<file path="src/rtl/mdu_iterative.sv">
// Iterative multiply/divide unit owning the HI/LO pair: one shift-add or
// restoring shift-subtract step per cycle, then a sign-fix cycle that writes HI/LO.
module mdu_iterative #(
    parameter int WIDTH = 32,
    parameter int CNT_W = 6
) (
    input  logic             clk,
    input  logic             rst_n,
    input  logic             start,
    input  logic [1:0]       op,
    input  logic [WIDTH-1:0] a,
    input  logic [WIDTH-1:0] b,
    input  logic             hi_we,
    input  logic             lo_we,
    input  logic [WIDTH-1:0] wdata,
    output logic [WIDTH-1:0] hi,
    output logic [WIDTH-1:0] lo,
    output logic             busy,
    output logic             done,
    output logic             div_zero
);

    typedef enum logic [1:0] {
        S_IDLE = 2'd0,
        S_CALC = 2'd1,
        S_FIX  = 2'd2
    } state_t;

    localparam logic [WIDTH-1:0]   ZERO_W  = {WIDTH{1'b0}};
    localparam logic [WIDTH-1:0]   ONES_W  = {WIDTH{1'b1}};
    localparam logic [WIDTH-1:0]   ONE_W   = {{(WIDTH-1){1'b0}}, 1'b1};
    localparam logic [2*WIDTH-1:0] ONE_2W  = {{(2*WIDTH-1){1'b0}}, 1'b1};
    localparam logic [CNT_W-1:0]   CNT_ONE = {{(CNT_W-1){1'b0}}, 1'b1};
    localparam logic [CNT_W-1:0]   CNT_MAX = CNT_W'(WIDTH);

    function automatic logic [WIDTH-1:0] neg_w(input logic [WIDTH-1:0] v);
        return ~v + ONE_W;
    endfunction

    function automatic logic [2*WIDTH-1:0] neg_2w(input logic [2*WIDTH-1:0] v);
        return ~v + ONE_2W;
    endfunction

    state_t               state_q, state_d;
    logic [CNT_W-1:0]     cnt_q, cnt_d;
    logic [1:0]           op_q, op_d;
    logic                 neg_a_q, neg_a_d;
    logic                 neg_b_q, neg_b_d;
    logic [WIDTH-1:0]     opa_q, opa_d;
    logic [WIDTH-1:0]     opb_q, opb_d;
    logic [2*WIDTH-1:0]   acc_q, acc_d;
    logic [WIDTH-1:0]     hi_q, hi_d;
    logic [WIDTH-1:0]     lo_q, lo_d;
    logic                 busy_q, busy_d;
    logic                 done_q, done_d;
    logic                 dz_q, dz_d;

    logic                 a_neg_s, b_neg_s;
    logic [WIDTH-1:0]     a_mag_s, b_mag_s;
    logic [WIDTH:0]       mul_sum_s;
    logic [2*WIDTH-1:0]   mul_next_s;
    logic [WIDTH:0]       trial_s;
    logic [2*WIDTH-1:0]   div_next_s;
    logic [2*WIDTH-1:0]   prod_s;
    logic [WIDTH-1:0]     quo_s, rem_s, a_orig_s;
    logic                 sign_x_s;

    // Operand magnitudes, one iteration step and the final sign correction
    always_comb begin
        a_neg_s    = op[0] & a[WIDTH-1];
        b_neg_s    = op[0] & b[WIDTH-1];
        a_mag_s    = a_neg_s ? neg_w(a) : a;
        b_mag_s    = b_neg_s ? neg_w(b) : b;
        // acc = {partial product, remaining multiplier bits}
        mul_sum_s  = {1'b0, acc_q[2*WIDTH-1:WIDTH]}
                   + (acc_q[0] ? {1'b0, opa_q} : {(WIDTH+1){1'b0}});
        mul_next_s = {mul_sum_s, acc_q[WIDTH-1:1]};
        // acc = {partial remainder, dividend bits shifting into quotient bits}
        trial_s    = acc_q[2*WIDTH-1:WIDTH-1] - {1'b0, opb_q};
        div_next_s = trial_s[WIDTH] ? {acc_q[2*WIDTH-2:0], 1'b0}
                                    : {trial_s[WIDTH-1:0], acc_q[WIDTH-2:0], 1'b1};
        sign_x_s   = op_q[0] & (neg_a_q ^ neg_b_q);
        prod_s     = sign_x_s ? neg_2w(acc_q) : acc_q;
        quo_s      = sign_x_s ? neg_w(acc_q[WIDTH-1:0]) : acc_q[WIDTH-1:0];
        rem_s      = (op_q[0] & neg_a_q) ? neg_w(acc_q[2*WIDTH-1:WIDTH])
                                         : acc_q[2*WIDTH-1:WIDTH];
        a_orig_s   = neg_a_q ? neg_w(opa_q) : opa_q;
    end

    // Next-state and register-update logic
    always_comb begin
        state_d = state_q;
        cnt_d   = cnt_q;
        op_d    = op_q;
        neg_a_d = neg_a_q;
        neg_b_d = neg_b_q;
        opa_d   = opa_q;
        opb_d   = opb_q;
        acc_d   = acc_q;
        hi_d    = hi_q;
        lo_d    = lo_q;
        busy_d  = busy_q;
        done_d  = 1'b0;
        dz_d    = dz_q;
        case (state_q)
            S_IDLE: begin
                if (start) begin
                    state_d = S_CALC;
                    cnt_d   = CNT_MAX;
                    op_d    = op;
                    neg_a_d = a_neg_s;
                    neg_b_d = b_neg_s;
                    opa_d   = a_mag_s;
                    opb_d   = b_mag_s;
                    acc_d   = {ZERO_W, (op[1] ? a_mag_s : b_mag_s)};
                    busy_d  = 1'b1;
                    dz_d    = 1'b0;
                end else begin
                    hi_d = hi_we ? wdata : hi_q;
                    lo_d = lo_we ? wdata : lo_q;
                end
            end
            S_CALC: begin
                acc_d = op_q[1] ? div_next_s : mul_next_s;
                cnt_d = cnt_q - CNT_ONE;
                if (cnt_q == CNT_ONE) begin
                    state_d = S_FIX;
                end else begin
                    state_d = S_CALC;
                end
            end
            S_FIX: begin
                state_d = S_IDLE;
                busy_d  = 1'b0;
                done_d  = 1'b1;
                if (op_q[1]) begin
                    if (opb_q == ZERO_W) begin
                        hi_d = a_orig_s;
                        lo_d = ONES_W;
                        dz_d = 1'b1;
                    end else begin
                        hi_d = rem_s;
                        lo_d = quo_s;
                    end
                end else begin
                    hi_d = prod_s[2*WIDTH-1:WIDTH];
                    lo_d = prod_s[WIDTH-1:0];
                end
            end
            default: begin
                state_d = S_IDLE;
                busy_d  = 1'b0;
            end
        endcase
    end

    // State and datapath registers
    always_ff @(posedge clk or negedge rst_n) begin
        if (!rst_n) begin
            state_q <= S_IDLE;
            cnt_q   <= {CNT_W{1'b0}};
            op_q    <= 2'b00;
            neg_a_q <= 1'b0;
            neg_b_q <= 1'b0;
            opa_q   <= ZERO_W;
            opb_q   <= ZERO_W;
            acc_q   <= {(2*WIDTH){1'b0}};
            hi_q    <= ZERO_W;
            lo_q    <= ZERO_W;
            busy_q  <= 1'b0;
            done_q  <= 1'b0;
            dz_q    <= 1'b0;
        end else begin
            state_q <= state_d;
            cnt_q   <= cnt_d;
            op_q    <= op_d;
            neg_a_q <= neg_a_d;
            neg_b_q <= neg_b_d;
            opa_q   <= opa_d;
            opb_q   <= opb_d;
            acc_q   <= acc_d;
            hi_q    <= hi_d;
            lo_q    <= lo_d;
            busy_q  <= busy_d;
            done_q  <= done_d;
            dz_q    <= dz_d;
        end
    end

    assign hi       = hi_q;
    assign lo       = lo_q;
    assign busy     = busy_q;
    assign done     = done_q;
    assign div_zero = dz_q;

endmodule

</file>
<file path="config.mk">
export PLATFORM = asap7
export DESIGN_NAME = mdu_iterative
export DESIGN_NICKNAME = d
export VERILOG_FILES = /design/src/rtl/mdu_iterative.sv
export SDC_FILE = /design/constraint.sdc
export NUM_CORES = 1
export LEC_CHECK = 0
export BUFFER_PORTS_ARGS = -buffer_cell BUFx2_ASAP7_75t_R
export CAP_MARGIN = 0
export CORE_MARGIN = 1.5
export CORE_UTILIZATION = 60
export CORNER = BC
export DETAILED_ROUTE_END_ITERATION = 10
export HOLD_SLACK_MARGIN = 2.0
export PLACE_DENSITY_LB_ADDON = 0.3
export SLEW_MARGIN = 5
export SYNTH_ARGS = -nofsm -noshare
export SYNTH_HDL_FRONTEND = slang
export SYNTH_SLANG_ARGS = --single-unit
export TNS_END_PERCENT = 30
</file>
<file path="constraint.sdc">
# times in ps, capacitances in fF
create_clock -name clk -period 560 [get_ports clk]
set_clock_uncertainty 15 [all_clocks]
set_input_delay 0 -clock clk [delete_from_list [all_inputs] [get_ports clk]]
set_output_delay 0 -clock clk [all_outputs]
set_load 3 [all_outputs]
</file>
# Yosys cells after proc, flatten, opt, wreduce, memory -nomap -nowiden
# Index checks and enable logic that the tools add are counted.
dict set report totals {
  ff_bits 207
  in_bits 103
  elab_cells 87
}
dict set report classes {
  n_addsub 9
  n_eq_ne 9
  mux 34
  n_bitwise 12
  reduce_logical 10
}
# cell count
set op_table {}
lappend op_table {{2-to-1 mux 32 bit} 15}
lappend op_table {{2-to-1 mux 64 bit} 4}
lappend op_table {{adder 32 x 1 -> 32 bit, second input constant} 5}
lappend op_table {{NOT 32 bit} 5}
lappend op_table {{one-hot mux 32 bit (2 select lines)} 2}
lappend op_table {{one-hot mux 64 bit (2 select lines)} 1}
lappend op_table {{adder 64 x 1 -> 64 bit, second input constant} 1}
lappend op_table {{NOT 64 bit} 1}
lappend op_table {{adder 32 x 32 -> 33 bit} 1}
lappend op_table {{subtractor 33 x 32 -> 33 bit} 1}
lappend op_table {{zero test 32 bit} 1}
lappend op_table {{inequality test 2 bit, second input constant} 6}
lappend op_table {{one-hot mux 6 bit (2 select lines)} 1}
lappend op_table {{equality test 6 x 1 -> 1 bit, second input constant} 1}
lappend op_table {{2-to-1 mux 6 bit} 1}
lappend op_table {{AND reduction 2 bit} 3}
lappend op_table {{AND reduction 3 bit} 2}
lappend op_table {{subtractor 6 x 1 -> 6 bit, second input constant} 1}
lappend op_table {{2-to-1 mux 1 bit} 5}
lappend op_table {{bitwise AND 1 bit} 4}
lappend op_table {{2-to-1 mux 2 bit} 2}
lappend op_table {{one-hot mux 1 bit (2 select lines)} 2}
lappend op_table {{one-hot mux 2 bit (2 select lines)} 1}
lappend op_table {{AND reduction 4 bit} 1}
lappend op_table {{6 further kinds} 7}

# Logic depth before layout (Yosys ltp)
# Gate-level depths: netlist of the first run.
dict set report logic_depth {
  ltp_word 6
  mapped_depth 17
  ltp_nobuf 12
}

# Least setup slack after synthesis of the first run
# OpenSTA, ideal clock, no wires.
dict set report synth_path {
  path_type {flip-flop to flip-flop}
  from {register acc_q[0]}
  to {register acc_q[61]}
  setup_ps 14.9
  arrival_ps 460.3
  t_required_ps 530.1
  setup_slack_ps 69.8
  stages_incl_launch_ff 18
  n_path_buf 6
  period_less_slack_ps 490.2
  cell_sequence {DFFASRHQNx1 -> BUFx2 -> BUFx2 -> BUFx2 -> BUFx2 -> BUFx2 -> BUFx2 -> OR2x2 -> FAx1 -> AND2x2 -> MAJx2 -> AOI22x1 -> OA211x2 -> OA31x2 -> OR5x1 -> OA211x2 -> XNOR2x2 -> AO221x1}
}
dict set report synth_between {
  elab_chain_cells 4
}
# item line
set synth_rtl {}
lappend synth_rtl {{start, declared} 51} ;# logic [2*WIDTH-1:0] acc_q, acc_d;
lappend synth_rtl {{start signal, assigned} 167} ;# acc_q <= {(2*WIDTH){1'b0}};
lappend synth_rtl {{2-to-1 mux 32 bit} 76} ;# + (acc_q[0] ? {1'b0, opa_q} : {(WIDTH+1){1'b0}});
lappend synth_rtl {{adder 32 x 32 -> 33 bit} 76}
lappend synth_rtl {{2-to-1 mux 64 bit} 124} ;# acc_d = op_q[1] ? div_next_s : mul_next_s;
lappend synth_rtl {{one-hot mux 64 bit (2 select lines)} 105} ;# case (state_q)
# No other way between the ends.
# A chain may end at the register's enable or synchronous reset.

# Worst setup path in the final report of the first run
dict set report layout_path {
  from {register acc_q[56]}
  to {register acc_q[34]}
}
dict set report layout_between {
  elab_chain_cells 4
}
# item line
set layout_rtl {}
lappend layout_rtl {{subtractor 33 x 32 -> 33 bit} 79} ;# trial_s = acc_q[2*WIDTH-1:WIDTH-1] - {1'b0, opb_q};
lappend layout_rtl {{2-to-1 mux 64 bit} 80} ;# div_next_s = trial_s[WIDTH] ? {acc_q[2*WIDTH-2:0], 1'b0}
lappend layout_rtl {{2-to-1 mux 64 bit} 124}
lappend layout_rtl {{one-hot mux 64 bit (2 select lines)} 105}
# No other way between the ends.

==> results list, run 1 <==
- Internal reg-to-reg setup slack: 107 ps
- Via density per instance: between 8 and 9
- In this run the number of H-tree levels came out at 1.
* Cell repeated most along the worst path: OA31x2
- Horiz. Die Dim: 26.4 um
- From bottom edge to top edge, the die measures 26.4 um.
* Number of filler cells placed in the layout: 2489
- In this run the worst hold path is classified as in2async.
- Mapped Avg Cell Area: 0.123 sq um
- The post-route netlist has roughly 50% of its cells at a drive strength greater than 1.
- Clock latency on the worst-skew pair, taken at its later pin, is 70 ps.
- In this run the critical register-to-register path is launched from acc_q[56]$_DFFE_PN0P_.
- Sequential fraction of the synthesis area: 23.9%
- During placement, the flow inserted port buffers numbering 169.
- For this design the static power due to leakage is 239 nW.
- Clock-pin slew was measured on the worst setup and hold paths at 14 ps.
* Cell accounting for the most synthesized area: DFFASRHQNx1
- Worst Reg-to-Reg Cells: 10
* Crit path required time: just over 600 ps
- Clock tree synthesis found a total of 207 sinks.
- The tree is rooted in a BUFx8.
* Clock Tree Buf Depth: 3
* Number of top-level design ports: 170
- Sum of negative setup slack: 0 ps
* HPWL reported at the end of detailed placement: 7380 um
- Category of the critical setup timing path: reg2reg
* Maximum capacitance violations: 0
- Most Crowded Layer GR: M3
* Depth of the critical timing path with buffers and inverters included: 10
- Biggest area contributors in the synthesized netlist: DFFASRHQNx1, XNOR2x2, AO21x1
* Worst Path Buf+Inv: 1
- Growth of design area from synthesis to finish: 17.1%
* Global routing M2 resource utilization: 36.2%
- Power density over cell area: 15400 mW/mm^2
- RSZ-0062 raised after global routing: false
- For this block, the via count after detailed routing is between 30000 and 40000.
* Avg WL per Cell: between 3 and 4 um
- Entering global routing, the biggest net connects 118 pins.
- The first TritonRoute pass finished after 5 iterations.
- Count leader, synth: AO21x1
- In this run the worst setup path terminates at acc_q[34]$_DFFE_PN0P_.
- TritonCTS built the clock tree.
* Synthesized netlist cell count: 2658
* Final wirelength: 10600 um
- Final worst-path cycle share: 80.9%
* Final weighted congestion in routability-driven placement: 0.650
- Most used standard cells in the synthesized netlist: AO21x1, XNOR2x2, BUFx2, DFFASRHQNx1
- The floorplan has 86 rows.
- The first global-routing pass estimated 15600 um of wire.
- Headroom to the max-slew limit came out at 27.0%.
* Setup-violating endpoint count in the final report: 0
* Maximum resistive drop on vdd: between 0.004 and 0.005 V
* Number of diodes added for antenna fixing: 0
- Category of the worst setup path capture point: flop
- The synthesized design devotes to its leading area cell type 23.9% of total area.
* Violation count after the first detailed-route iteration: 909
- Traced cell by cell, the critical path runs through INVx1, OA211x2, OA31x2, OA31x2, OA21x2, AO221x1, AO21x1, AND2x2, XNOR2x2, AO222x2.
* Critical Path Fanout Max: 31
* Overall die area: approximately 700 sq um
- Count of final hold-check violations: 0
- The count of final max-slew check failures is 0.
* Primary FF master, synth: DFFASRHQNx1
- At the end of the flow, the number of nets in the layout was 3473.
- Floorplan core area: 542 sq um
- Final Core Density: 70.9%
- For the worst setup path, the data arrival time is a little under 500 ps.
* Capturing point of the worst reg2reg path: acc_q[34]$_DFFE_PN0P_
- Number of global-route vias before repair: 27000
- After synthesis the netlist holds a flip-flop and latch count of around 210.
- Min cycle time layout: 453 ps
- Yosys Warn Count: 1
* Starting density of the core: between 60% and 70%
- The kind of cell with the highest combined delay along the critical path is compound AO/OA/AOI/OAI gates.
- Static timing analysis puts the maximum clock frequency at 2210 MHz.
- STA classifies the critical path startpoint as a flop.
- Async set-reset flop share out of synthesis: 100%
- Pin slew with the least headroom to its limit: about 230 ps
- Registers take 78.5 sq um.
- Tracing the worst setup path back leads to its startpoint at acc_q[56]$_DFFE_PN0P_.
* Multi-input gate area in the final layout: 225 sq um
- Global routing consumed, on the M4 layer, 7.27% of the routing resources.
- The number of different library cells used by synthesis comes to 40.
* Grt total ovfl: 0
* All-layer global routing usage: 17.6%
- GR M3 Demand/Resource: 36.8%
- Post-route ant nets: 0
- On the worst path, the slowest cell contributes a delay of 83 ps.
* Post-route DRC violation count: 0
- On the critical path, the stage with the largest delay is an instance of DFFASRHQNx1.
- The cell area that synthesis handed to floorplanning was 328 sq um.
- The run finished with clean final reports.
- Total clock buffers created by CTS: 14
[routing by layer]
layer  routed length (um)  vias to the layer above
M3                   5240                     3378
M1                      -                    10500
M2                   2900                    16200
M6                     22                        2
M7                      0                        -
M4                   1890                      441
M5                    596                       28
[cell type report]
class / instances / area share, %
Tie cell: 207 / 2.36
Clock buffer: 17 / 1.14
Inverter: 195 / 2.23
Sequential cell: 207 / 20.4
Tap cell: 172 / 1.31
Multi-Input combinational cell: 2037 / 58.6
Timing Repair Buffer: 706 / 13.6
Clock inverter: 5 / 0.319
[metrics by stage]
step | setup WS [ps] | cell area, sq um | hold slack [ps] | total power, mW | cells
after floorplan | 69.8 | 337 | -31.9 | 4.74 | 2864
after global placement | 127 | 341 | -0.537 | 5.16 | 3014
after detailed placement | 124 | 341 | -0.204 | 5.20 | 3014
after CTS | 119 | 383 | 2.01 | 5.80 | 3545
after global routing | 98.4 | 384 | 2.62 | 6.02 | 3546
final | 107 | 384 | 1.55 | 5.91 | 3546
[worst min-delay path by stage]
stage | from | endpoint | slack (ps) | depth (start not counted)
after floorplan | rst_n | acc_q[0]$_DFFE_PN0P_ | -32 | 0
after CTS | b[19] | opb_q[19]$_DFFE_PN0P_ | 2 | 7
after global placement | rst_n | hi[26]$_DFFE_PN0P_ | -0.5 | 1
after global routing | lo_we | lo[22]$_DFFE_PN0P_ | 3 | 4
after detailed placement | rst_n | hi[26]$_DFFE_PN0P_ | -0.2 | 1
final | rst_n | hi[24]$_DFFE_PN0P_ | 2 | 6
[cells in the final DEF, fill, tap and decap left out, types with 41 or more instances in the layout]
master and count:
NOR2x1 82, OR2x2 91, OR3x1 125, MAJx2 41, DFFASRHQNx1 207, OA211x2 142, AND2x2 151, XOR2x2 45
NAND2x1 183, TIEHIx1 207, AOI21x1 44, XNOR2x2 272, INVx1 194, AO21x1 283, BUFx2 679, AND4x1 48
AND3x1 84, OA21x2 195
[worst min-delay path, delay by kind of cell]
kind / cells / cell delay [ps]
buffers and inverters: 6 / 108
[logic make-up after synthesis]
group	after synthesis	share of synthesized area (%)
fa+ha+maj	43	1.77
flops	207	23.9
xor+xnor	317	15.5
simple gates	848	23.5
buf+inv	413	7.46
compound gates	829	27.8
other cells	1	0.0133
[sequential cells by signal, indices dropped and copies added (netlist names)]
name,count
acc_q,64
busy,1
cnt_q,6
div_zero,1
done,1
hi,32
lo,32
neg_a_q,1
neg_b_q,1
op_q,2
opa_q,32
opb_q,32
state_q,2
[report_power, final]
| group | leakage [nW] | internal (mW) | switching, mW |
|---|---|---|---|
| sequential | 24.5 | 0.781 | 0.380 |
| combinational | 210 | 2.42 | 1.87 |
| clock | 4.83 | 0.226 | 0.228 |
| total | 239 | 3.43 | 2.48 |
[timing repair]
action / 4_1_cts / 5_1_grt
resized for setup: 0 / 0
endpoints found under the hold margin: 259 / 0
endpoints found under the setup margin: 0 / 0
setup buffers: 0 / 0
hold buffers: 509 / 0
Power figures use the tool's default switching activity.
==> run 2: changes to the inputs <==
Settings changed: CORE_UTILIZATION 60 to 56.
Clock period 560 ps to 370 ps, I/O delays scaled along.
==> run 2 against run 1 <==
Compared with the run above: hold slack gained 2.2 ps; utilization shrank 2.0 points; setup slack lost 110 ps; die area grew 6.3%; fmax grew 23%; sequential power grew 34%; first-iteration DRC count grew 2.3%; global-route usage shrank 0.38 points; combinational power grew 65%; count of clock-buffer cells in the layout is the same; register-to-register slack lost 110 ps; largest power group unchanged; final cell count grew 4.9%.
==> results list, run 2 (synthesis results as in run 1) <==
- STA classifies the critical path startpoint as a flop.
- Post-route DRC violation count: 0 (unchanged)
- The filler cell count in the final layout is 2662 (+7.0%).
* Avg WL per Cell: 2.97 um (-1.1%)
* Capturing point of the worst reg2reg path: acc_q[61]$_DFFE_PN0P_
- The final number of setup-violating endpoints is 0 (unchanged).
* Fraction of layout instances using a drive strength above 1: 53.3% (+2.4 points)
* Pin count of the biggest net entering global routing: 68 (-42%)
- The most critical setup path has its startpoint at acc_q[0]$_DFFE_PN0P_.
- Routed length on M4: 2040 um (+8.1%)
- Final slew viol count: 0 (unchanged)
* HPWL reported at the end of detailed placement: 7990 um (+8.2%)
- Skew-Pair Late Insertion Delay: 68 ps (-2 ps)
- The clock transition at the register clock pins on the worst setup and hold paths after CTS is 17 ps (+2 ps).
* Switching Share: 41.9% (-0.093 points)
- Outcome: finished, final reports clean
- Multi-input gate area in the final layout: 225 sq um (+0.19%)
- Number of H-tree branching levels: 1 (unchanged)
* Startpoint of the worst register-to-register path: acc_q[0]$_DFFE_PN0P_
- Detailed-routed wire length on M3: 5280 um (+0.76%)
- The number of hold violations in the final report is 0 (unchanged).
- The standard-cell row count is 89 (+3.5%).
* Final wirelength: 11000 um (+3.8%)
- Growth of design area from synthesis to finish: 21.9%
* Final nets: 3639 (+4.8%)
* Relative slew slack: 28.0% (+1.0 points)
- The cell sitting at the root of the clock tree is a BUFx8.
- Final worst-path cycle share: 99.6% (+19 points)
- Number of top-level design ports: 170 (unchanged)
- Total clock buffers created by CTS: 14 (unchanged)
- The residual overflow from global routing came to 0 (unchanged).
- Number of diodes added for antenna fixing: 0 (unchanged)
* Min cycle time layout: 369 ps (-84.6 ps)
- The number of global-route vias before repair is 27300 (+1.3%).
- Top library cells by usage in the layout, fill and taps aside: BUFx2, AO21x1, XNOR2x2
- Number of optimization iterations in the first detailed-route pass: 5 (unchanged)
- Final weighted congestion in routability-driven placement: 0.650 (about the same)
- Chip Height: 27.2 um (+3.1%)
- The net switching component of the power is 3.90 mW (+58%).
* Arr. time, crit path: 404 ps (-93 ps)
- The worst hold slack came to 3.78 ps (+2.24 ps).
* Post-route ant nets: 0 (unchanged)
* Floorplan core area: 580 sq um (+7.1%)
- The quantity of I/O buffers inserted on ports is 169 (unchanged).
- The number of maximum-capacitance constraint violations is 0 (unchanged).
* Cell Count Post-Placement: 3156 (+4.7%)
- The relative contribution of combinational cells to total power is 75.8% (+3.1 points).
- Cell repeated most along the worst path: AO221x1
* Top routing layer used: M7
* Leakage dissipation: 253 nW (+5.8%)
* Clock tree from TritonCTS: built
- The data required time of the worst path came to 405 ps (-198 ps).
* Crit path to: acc_q[61]$_DFFE_PN0P_
- The timing-limited maximum frequency was 2710 MHz (+23%).
- Power after layout: 9.33 mW (+58%)
- Largest reg by FF count: acc_q
- Global-route wire length before repair: 16000 um (+2.6%)
* Starting density of the core: 56.5% (-4.0 points)
* Internal portion of total power: 5.42 mW (+58%)
- The total number of vias was 31400 (+2.8%).
- The depth of the most critical reg-to-reg path came to 12 (+2).
- Slowest CP cell: DFFASRHQNx1
- The reg-to-reg setup timing slack is 1 ps (-105 ps).
- Fraction of power consumed by sequential logic: 16.6% (-3.0 points)
- The global routing usage summed across all routing layers came to 17.3% (-0.38 points).
- The total power divided by cell area is 23300 mW/mm^2 (+52%).
- The area of the die came to 739 sq um (+6.3%).
- The detailed-route vias per instance is 8.44 (-2.0%).
* Pin slew with the least headroom to its limit: 230 ps (-3.25 ps)
- The clock tree buffer depth was 3 (unchanged).
* Clock share of power: 7.5% (-0.2 points)
- The tightest min-delay check is of the in2reg type.
- Post-route insts no fill: 3720 (+4.9%)
- Category of the worst setup path capture point: flop
- The largest incremental delay on the critical path is 46 ps (-37 ps).
- Critical Path Fanout Max: 13 (-58%)
- Setup repair after global routing could not meet its margin everywhere.
- The final design utilization is 68.9% (-2.0 points).
* Sink Count: 207 (unchanged)
- The combined flip-flop and latch cell area came to 78.5 sq um (unchanged).
- Violation count after the first detailed-route iteration: 930 (+2.3%)
- Maximum resistive drop on vdd: 0.00811 V (+78%)
* Category of the critical setup timing path: reg2reg
- Horiz. Die Dim: 27.2 um (+3.1%)
- The signal on the critical path passes through BUFx6f, BUFx3, INVx1, OA21x2, OR3x1, AND3x1, AO221x1, OA31x2, OR5x1, OA211x2, XNOR2x2, AO221x1.
* WL M2: 3160 um (+8.7%)
- The flip-flop count of the largest register after layout came to 64 (unchanged).
- Most frequent standard cell in the layout excluding fill and tap cells: BUFx2
[run 2: layer usage]
layer	vias up	track usage [%]
M2	16500	37.6
M7	-	0.182
M4	395	6.26
M1	10800	-
M3	3632	35.1
M5	6	5.21
M6	2	0.00836
[run 2: timing repair]
item	4_1_cts	5_1_grt
endpoints found under the hold margin	272	0
hold buffers	532	0
resized for setup	0	6
setup endpoints to repair	0	10
setup buffers	0	8
[run 2: cell type report]
| class | count | share of cell area, % |
|---|---|---|
| inverter | 195 | 2.14 |
| sequential | 207 | 19.6 |
| clock buffer | 17 | 1.11 |
| tap | 178 | 1.30 |
| tie | 207 | 2.27 |
| clock inverter | 7 | 0.303 |
| multi-input combinational | 2037 | 56.4 |
| timing repair buffer | 872 | 16.9 |
[run 2: power by group through the flow]
stage | Sequential (mW) | Combinational (mW) | Clock [mW]
after floorplan | 1.42 | 5.80 | 0
after global placement | 1.55 | 6.61 | 0
after detailed placement | 1.55 | 6.67 | 0
after CTS | 1.54 | 6.92 | 0.698
after global routing | 1.56 | 7.22 | 0.721
final | 1.55 | 7.07 | 0.703
[run 2: through the flow]
| step | worst slack [ps] | instance area, sq um | setup TNS (ps) |
|---|---|---|---|
| global placement | 19.7 | 354 | 0 |
| CTS | 2.21 | 398 | 0 |
| finish | 1.44 | 399 | 0 |
| global route | -4.16 | 399 | -5.14 |
| detailed placement | 16.6 | 354 | 0 |
| floorplan | -55.1 | 338 | -310 |
[run 2: worst min-delay path by stage]
stage	start	end	slack, ps	cells past startpoint
after floorplan	rst_n	acc_q[0]$_DFFE_PN0P_	-32	0
after global routing	wdata[13]	lo[13]$_DFFE_PN0P_	3	7
after global placement	rst_n	lo[19]$_DFFE_PN0P_	12	1
final	wdata[23]	hi[23]$_DFFE_PN0P_	4	8
after CTS	b[23]	opb_q[23]$_DFFE_PN0P_	2	7
after detailed placement	rst_n	lo[9]$_DFFE_PN0P_	12	1
[run 2: critical path, delay by kind of cell, from the launching register on]
family	cells	cell delay, ps
flops	1	46
simple gates	3	62
compound gates	5	135
xor+xnor	1	22
buf+inv	3	65
==> run 3: changes to the inputs <==
Settings changed: CORE_UTILIZATION 56 to 60, SLEW_MARGIN 5 to 15.
Clock period 370 ps to 450 ps, I/O delays scaled along.
==> run 3 against run 2 <==
Compared with the run above: final area fell by 3.7%; critical path type unchanged; utilization grew 2.1 points; register-to-register slack better by 19 ps; sequential power down 12%; largest power group unchanged; critical endpoint unchanged.
==> results list, run 3 (synthesis results as in run 1) <==
- The design internal power is 4.29 mW (-21%).
- The non-filler instance count after layout was 3559 (-4.3%).
* Largest reg by FF count: acc_q
- Startpoint of the worst register-to-register path: acc_q[0]$_DFFE_PN0P_
- Setup repair after global routing left no endpoint under its margin.
* Chip Height: 26.4 um (-3.0%)
- Slowest CP cell: DFFASRHQNx1
* Starting density of the core: 60.5% (+4.0 points)
- Post-route worst setup slack: 20.6 ps (+19.1 ps)
- The placeable core region came to 542 sq um (-6.6%).
* Global-route wire length before repair: 15100 um (-5.4%)
- Sum of negative setup slack: 0 ps (unchanged)
- The number of hold violations in the final report was 0 (unchanged).
* Number of H-tree branching levels: 1 (unchanged)
- Among cell families on the critical path, the largest total delay comes from buffers and inverters.
- The post-CTS repair timing setup buffer count came to 0 (unchanged).
- The flip-flop count of the largest register after layout was 64 (unchanged).
- Net switching power: 3.06 mW (-22%)
- The depth of the most critical reg-to-reg path is 11 (-1).
- Critical Path Fanout Max: 78 (+65)
* Violation count after the first detailed-route iteration: 891 (-4.2%)
- The number of maximum-capacitance constraint violations was 0 (unchanged).
* Pin count of the biggest net entering global routing: 103 (+51%)
- The area of the die came to 695 sq um (-5.9%).
- Final nets: 3487 (-4.2%)
- The data required time of the worst path was 484 ps (+78 ps).
- The net switching share of the total power is 41.7% (-0.19 points).
- The worst hold slack came to 2.40 ps (-1.38 ps).
- The relative contribution of combinational cells to total power was 74.3% (-1.5 points).
- Clock tree from TritonCTS: built
- The standard-cell row count was 86 (-3.4%).
- The clock tree buffer depth came to 3 (unchanged).
- The global routing usage summed across all routing layers was 17.0% (-0.22 points).
- The insertion delay to the later sink of the worst-skew pair is 65 ps (-3 ps).
- The clock period minus worst slack came to 429 ps (+60.9 ps).
- The clock buffer count from CTS was 13 (-1).
- The run finished with clean final reports.
- Worst path max stage delay: 69 ps (+23 ps)
* Number of filler cells placed in the layout: 2513 (-5.6%)
- Leakage dissipation: 241 nW (-4.8%)
- Setup-violating endpoint count in the final report: 0 (unchanged)
* Final weighted congestion in routability-driven placement: 0.641 (-1.4%)
- HPWL reported at the end of detailed placement: 7370 um (-7.8%)
* Clock share of power: 7.3% (-0.2 points)
- The number of remaining DRC errors was 0 (unchanged).
- Clk slew on worst S/H paths: 16 ps (about the same)
- Number of top-level design ports: 170 (unchanged)
- The total power divided by cell area was 19100 mW/mm^2 (-18%).
- Category of the critical setup timing path: reg2reg
* Relative slew slack: 6.28% (-22 points)
- Worst Path Buf+Inv: 3 (unchanged)
- The maximum vdd ir drop is 0.00636 V (-22%).
* Sink Count: 207 (unchanged)
* Number of global-route vias before repair: 26700 (-2.4%)
* Top library cells by usage in the layout, fill and taps aside: BUFx2, AO21x1, XNOR2x2
* Root Driver: BUFx8
- The quantity of I/O buffers inserted on ports came to 169 (unchanged).
- The die span in x is 26.4 um (-3.0%).
* Total via count after detailed routing: 30200 (-3.9%)
- The antenna violation net count after detailed routing came to 0 (unchanged).
* Arr. time, crit path: 463 ps (+59 ps)
* Crit-path cells: BUFx6f, BUFx3, NOR2x1, XNOR2x2, AND2x2, INVx1, AO21x1, OR5x1, OA211x2, XNOR2x2, AO221x1
- The count of final max-slew check failures was 0 (unchanged).
- Cell Count Post-Placement: 3055 (-3.2%)
- The library cell used most frequently in the layout, excluding fill and tap cells, is BUFx2.
* Avg WL per Cell: 2.90 um (-2.2%)
* Category of the worst setup path capture point: flop
- The worst register-to-register path ends at acc_q[61]$_DFFE_PN0P_.
- Among the stages of the critical path, the cell type that occurs most often is XNOR2x2.
- Grt total ovfl: 0 (unchanged)
- The power share of the sequential group was 18.5% (+1.9 points).
* Internal reg-to-reg setup slack: 21 ps (+19 ps)
* Growth of design area from synthesis to finish: 17.3%
- Depth of the critical timing path with buffers and inverters included: 11 (-1)
* Number of optimization iterations in the first detailed-route pass: 4 (-1)
- Type of origin of the critical path: flop
- The routed wire length was 10300 um (-6.5%).
- Min-delay worst type: in2async
* Fraction of layout instances using a drive strength above 1: 51.0% (-2.3 points)
* Via density per instance: 8.48 (+0.45%)
- Max Clock Freq: 2330 MHz (-14%)
* Number of diodes added for antenna fixing: 0 (unchanged)
- Pre-CTS setup slack: 62.3 ps (+45.7 ps)
- Pin slew with the least headroom to its limit: 300 ps (+69.5 ps)
- The period utilization came to 95.4% (-4.2 points).
==> run 3: cell count changes in the layout (fill, tap and decap cells not counted), moves of 2 or more <==
| cell | delta |
|---|---|
| AND5x1 | +2 |
| INVx5 | -3 |
| AND5x2 | -2 |
| BUFx3 | -89 |
| BUFx6f | -14 |
| BUFx2 | -48 |
==> run 3: routing by layer <==
layer	part of all wire, %	track usage, %	wire, um
M2	28	35.4	2930
M6	0.11	0	11
M3	51	37.4	5310
M4	16	5.25	1620
M7	0.0097	0	1
M5	4.5	4.43	464
==> run 3: area by class of cell <==
class	count	area [sq um]	area share (%)
multi-input cells	2037	225	58.5
flip-flops and latches	207	78.5	20.4
repair buffers	721	54.1	14.1
tie cells	207	9.05	2.35
inverters	195	8.54	2.22
well taps	172	5.02	1.30
clock buffers	18	4.42	1.15
clock inverters	2	0.160	0.0417
==> run 3: power groups by stage <==
stage	logic, mW	registers (mW)	clock network (mW)
after floorplan	4.74	1.17	0
after global placement	5.11	1.35	0
after detailed placement	5.16	1.36	0
after CTS	5.35	1.34	0.527
after global routing	5.57	1.36	0.546
final	5.46	1.36	0.535
==> run 3: worst reg2reg max path: stages (launching register included) <==
cell and delay (ps):
DFFASRHQNx1 69, BUFx6f 32, BUFx3 109, NOR2x1 14, XNOR2x2 26, AND2x2 15, INVx1 9, AO21x1 23
OR5x1 33, OA211x2 29, XNOR2x2 22, AO221x1 20
==> run 3: timing repair <==
action	4_1_cts	5_1_grt
hold buffers	482	2
endpoints found under the setup margin	0	0
hold endpoints to repair	278	2
==> run 3: metrics by stage <==
| stage | instance area [sq um] | utilization (%) | power (mW) |
|---|---|---|---|
| after floorplan | 337 | - | 5.91 |
| after global placement | 345 | 63.6 | 6.46 |
| after CTS | 384 | 71.0 | 7.22 |
| after detailed placement | 345 | 63.6 | 6.52 |
| final | 384 | 71.0 | 7.35 |
| after global routing | 384 | 71.0 | 7.48 |
==> run 3: worst max path at each step <==
stage	startpoint	endpoint
after detailed placement	acc_q[0]$_DFFE_PN0P_	acc_q[61]$_DFFE_PN0P_
after floorplan	acc_q[0]$_DFFE_PN0P_	acc_q[61]$_DFFE_PN0P_
after global placement	acc_q[0]$_DFFE_PN0P_	acc_q[61]$_DFFE_PN0P_
final	acc_q[0]$_DFFE_PN0P_	acc_q[61]$_DFFE_PN0P_
after global routing	acc_q[0]$_DFFE_PN0P_	hi[20]$_DFFE_PN0P_
after CTS	acc_q[0]$_DFFE_PN0P_	hi[20]$_DFFE_PN0P_
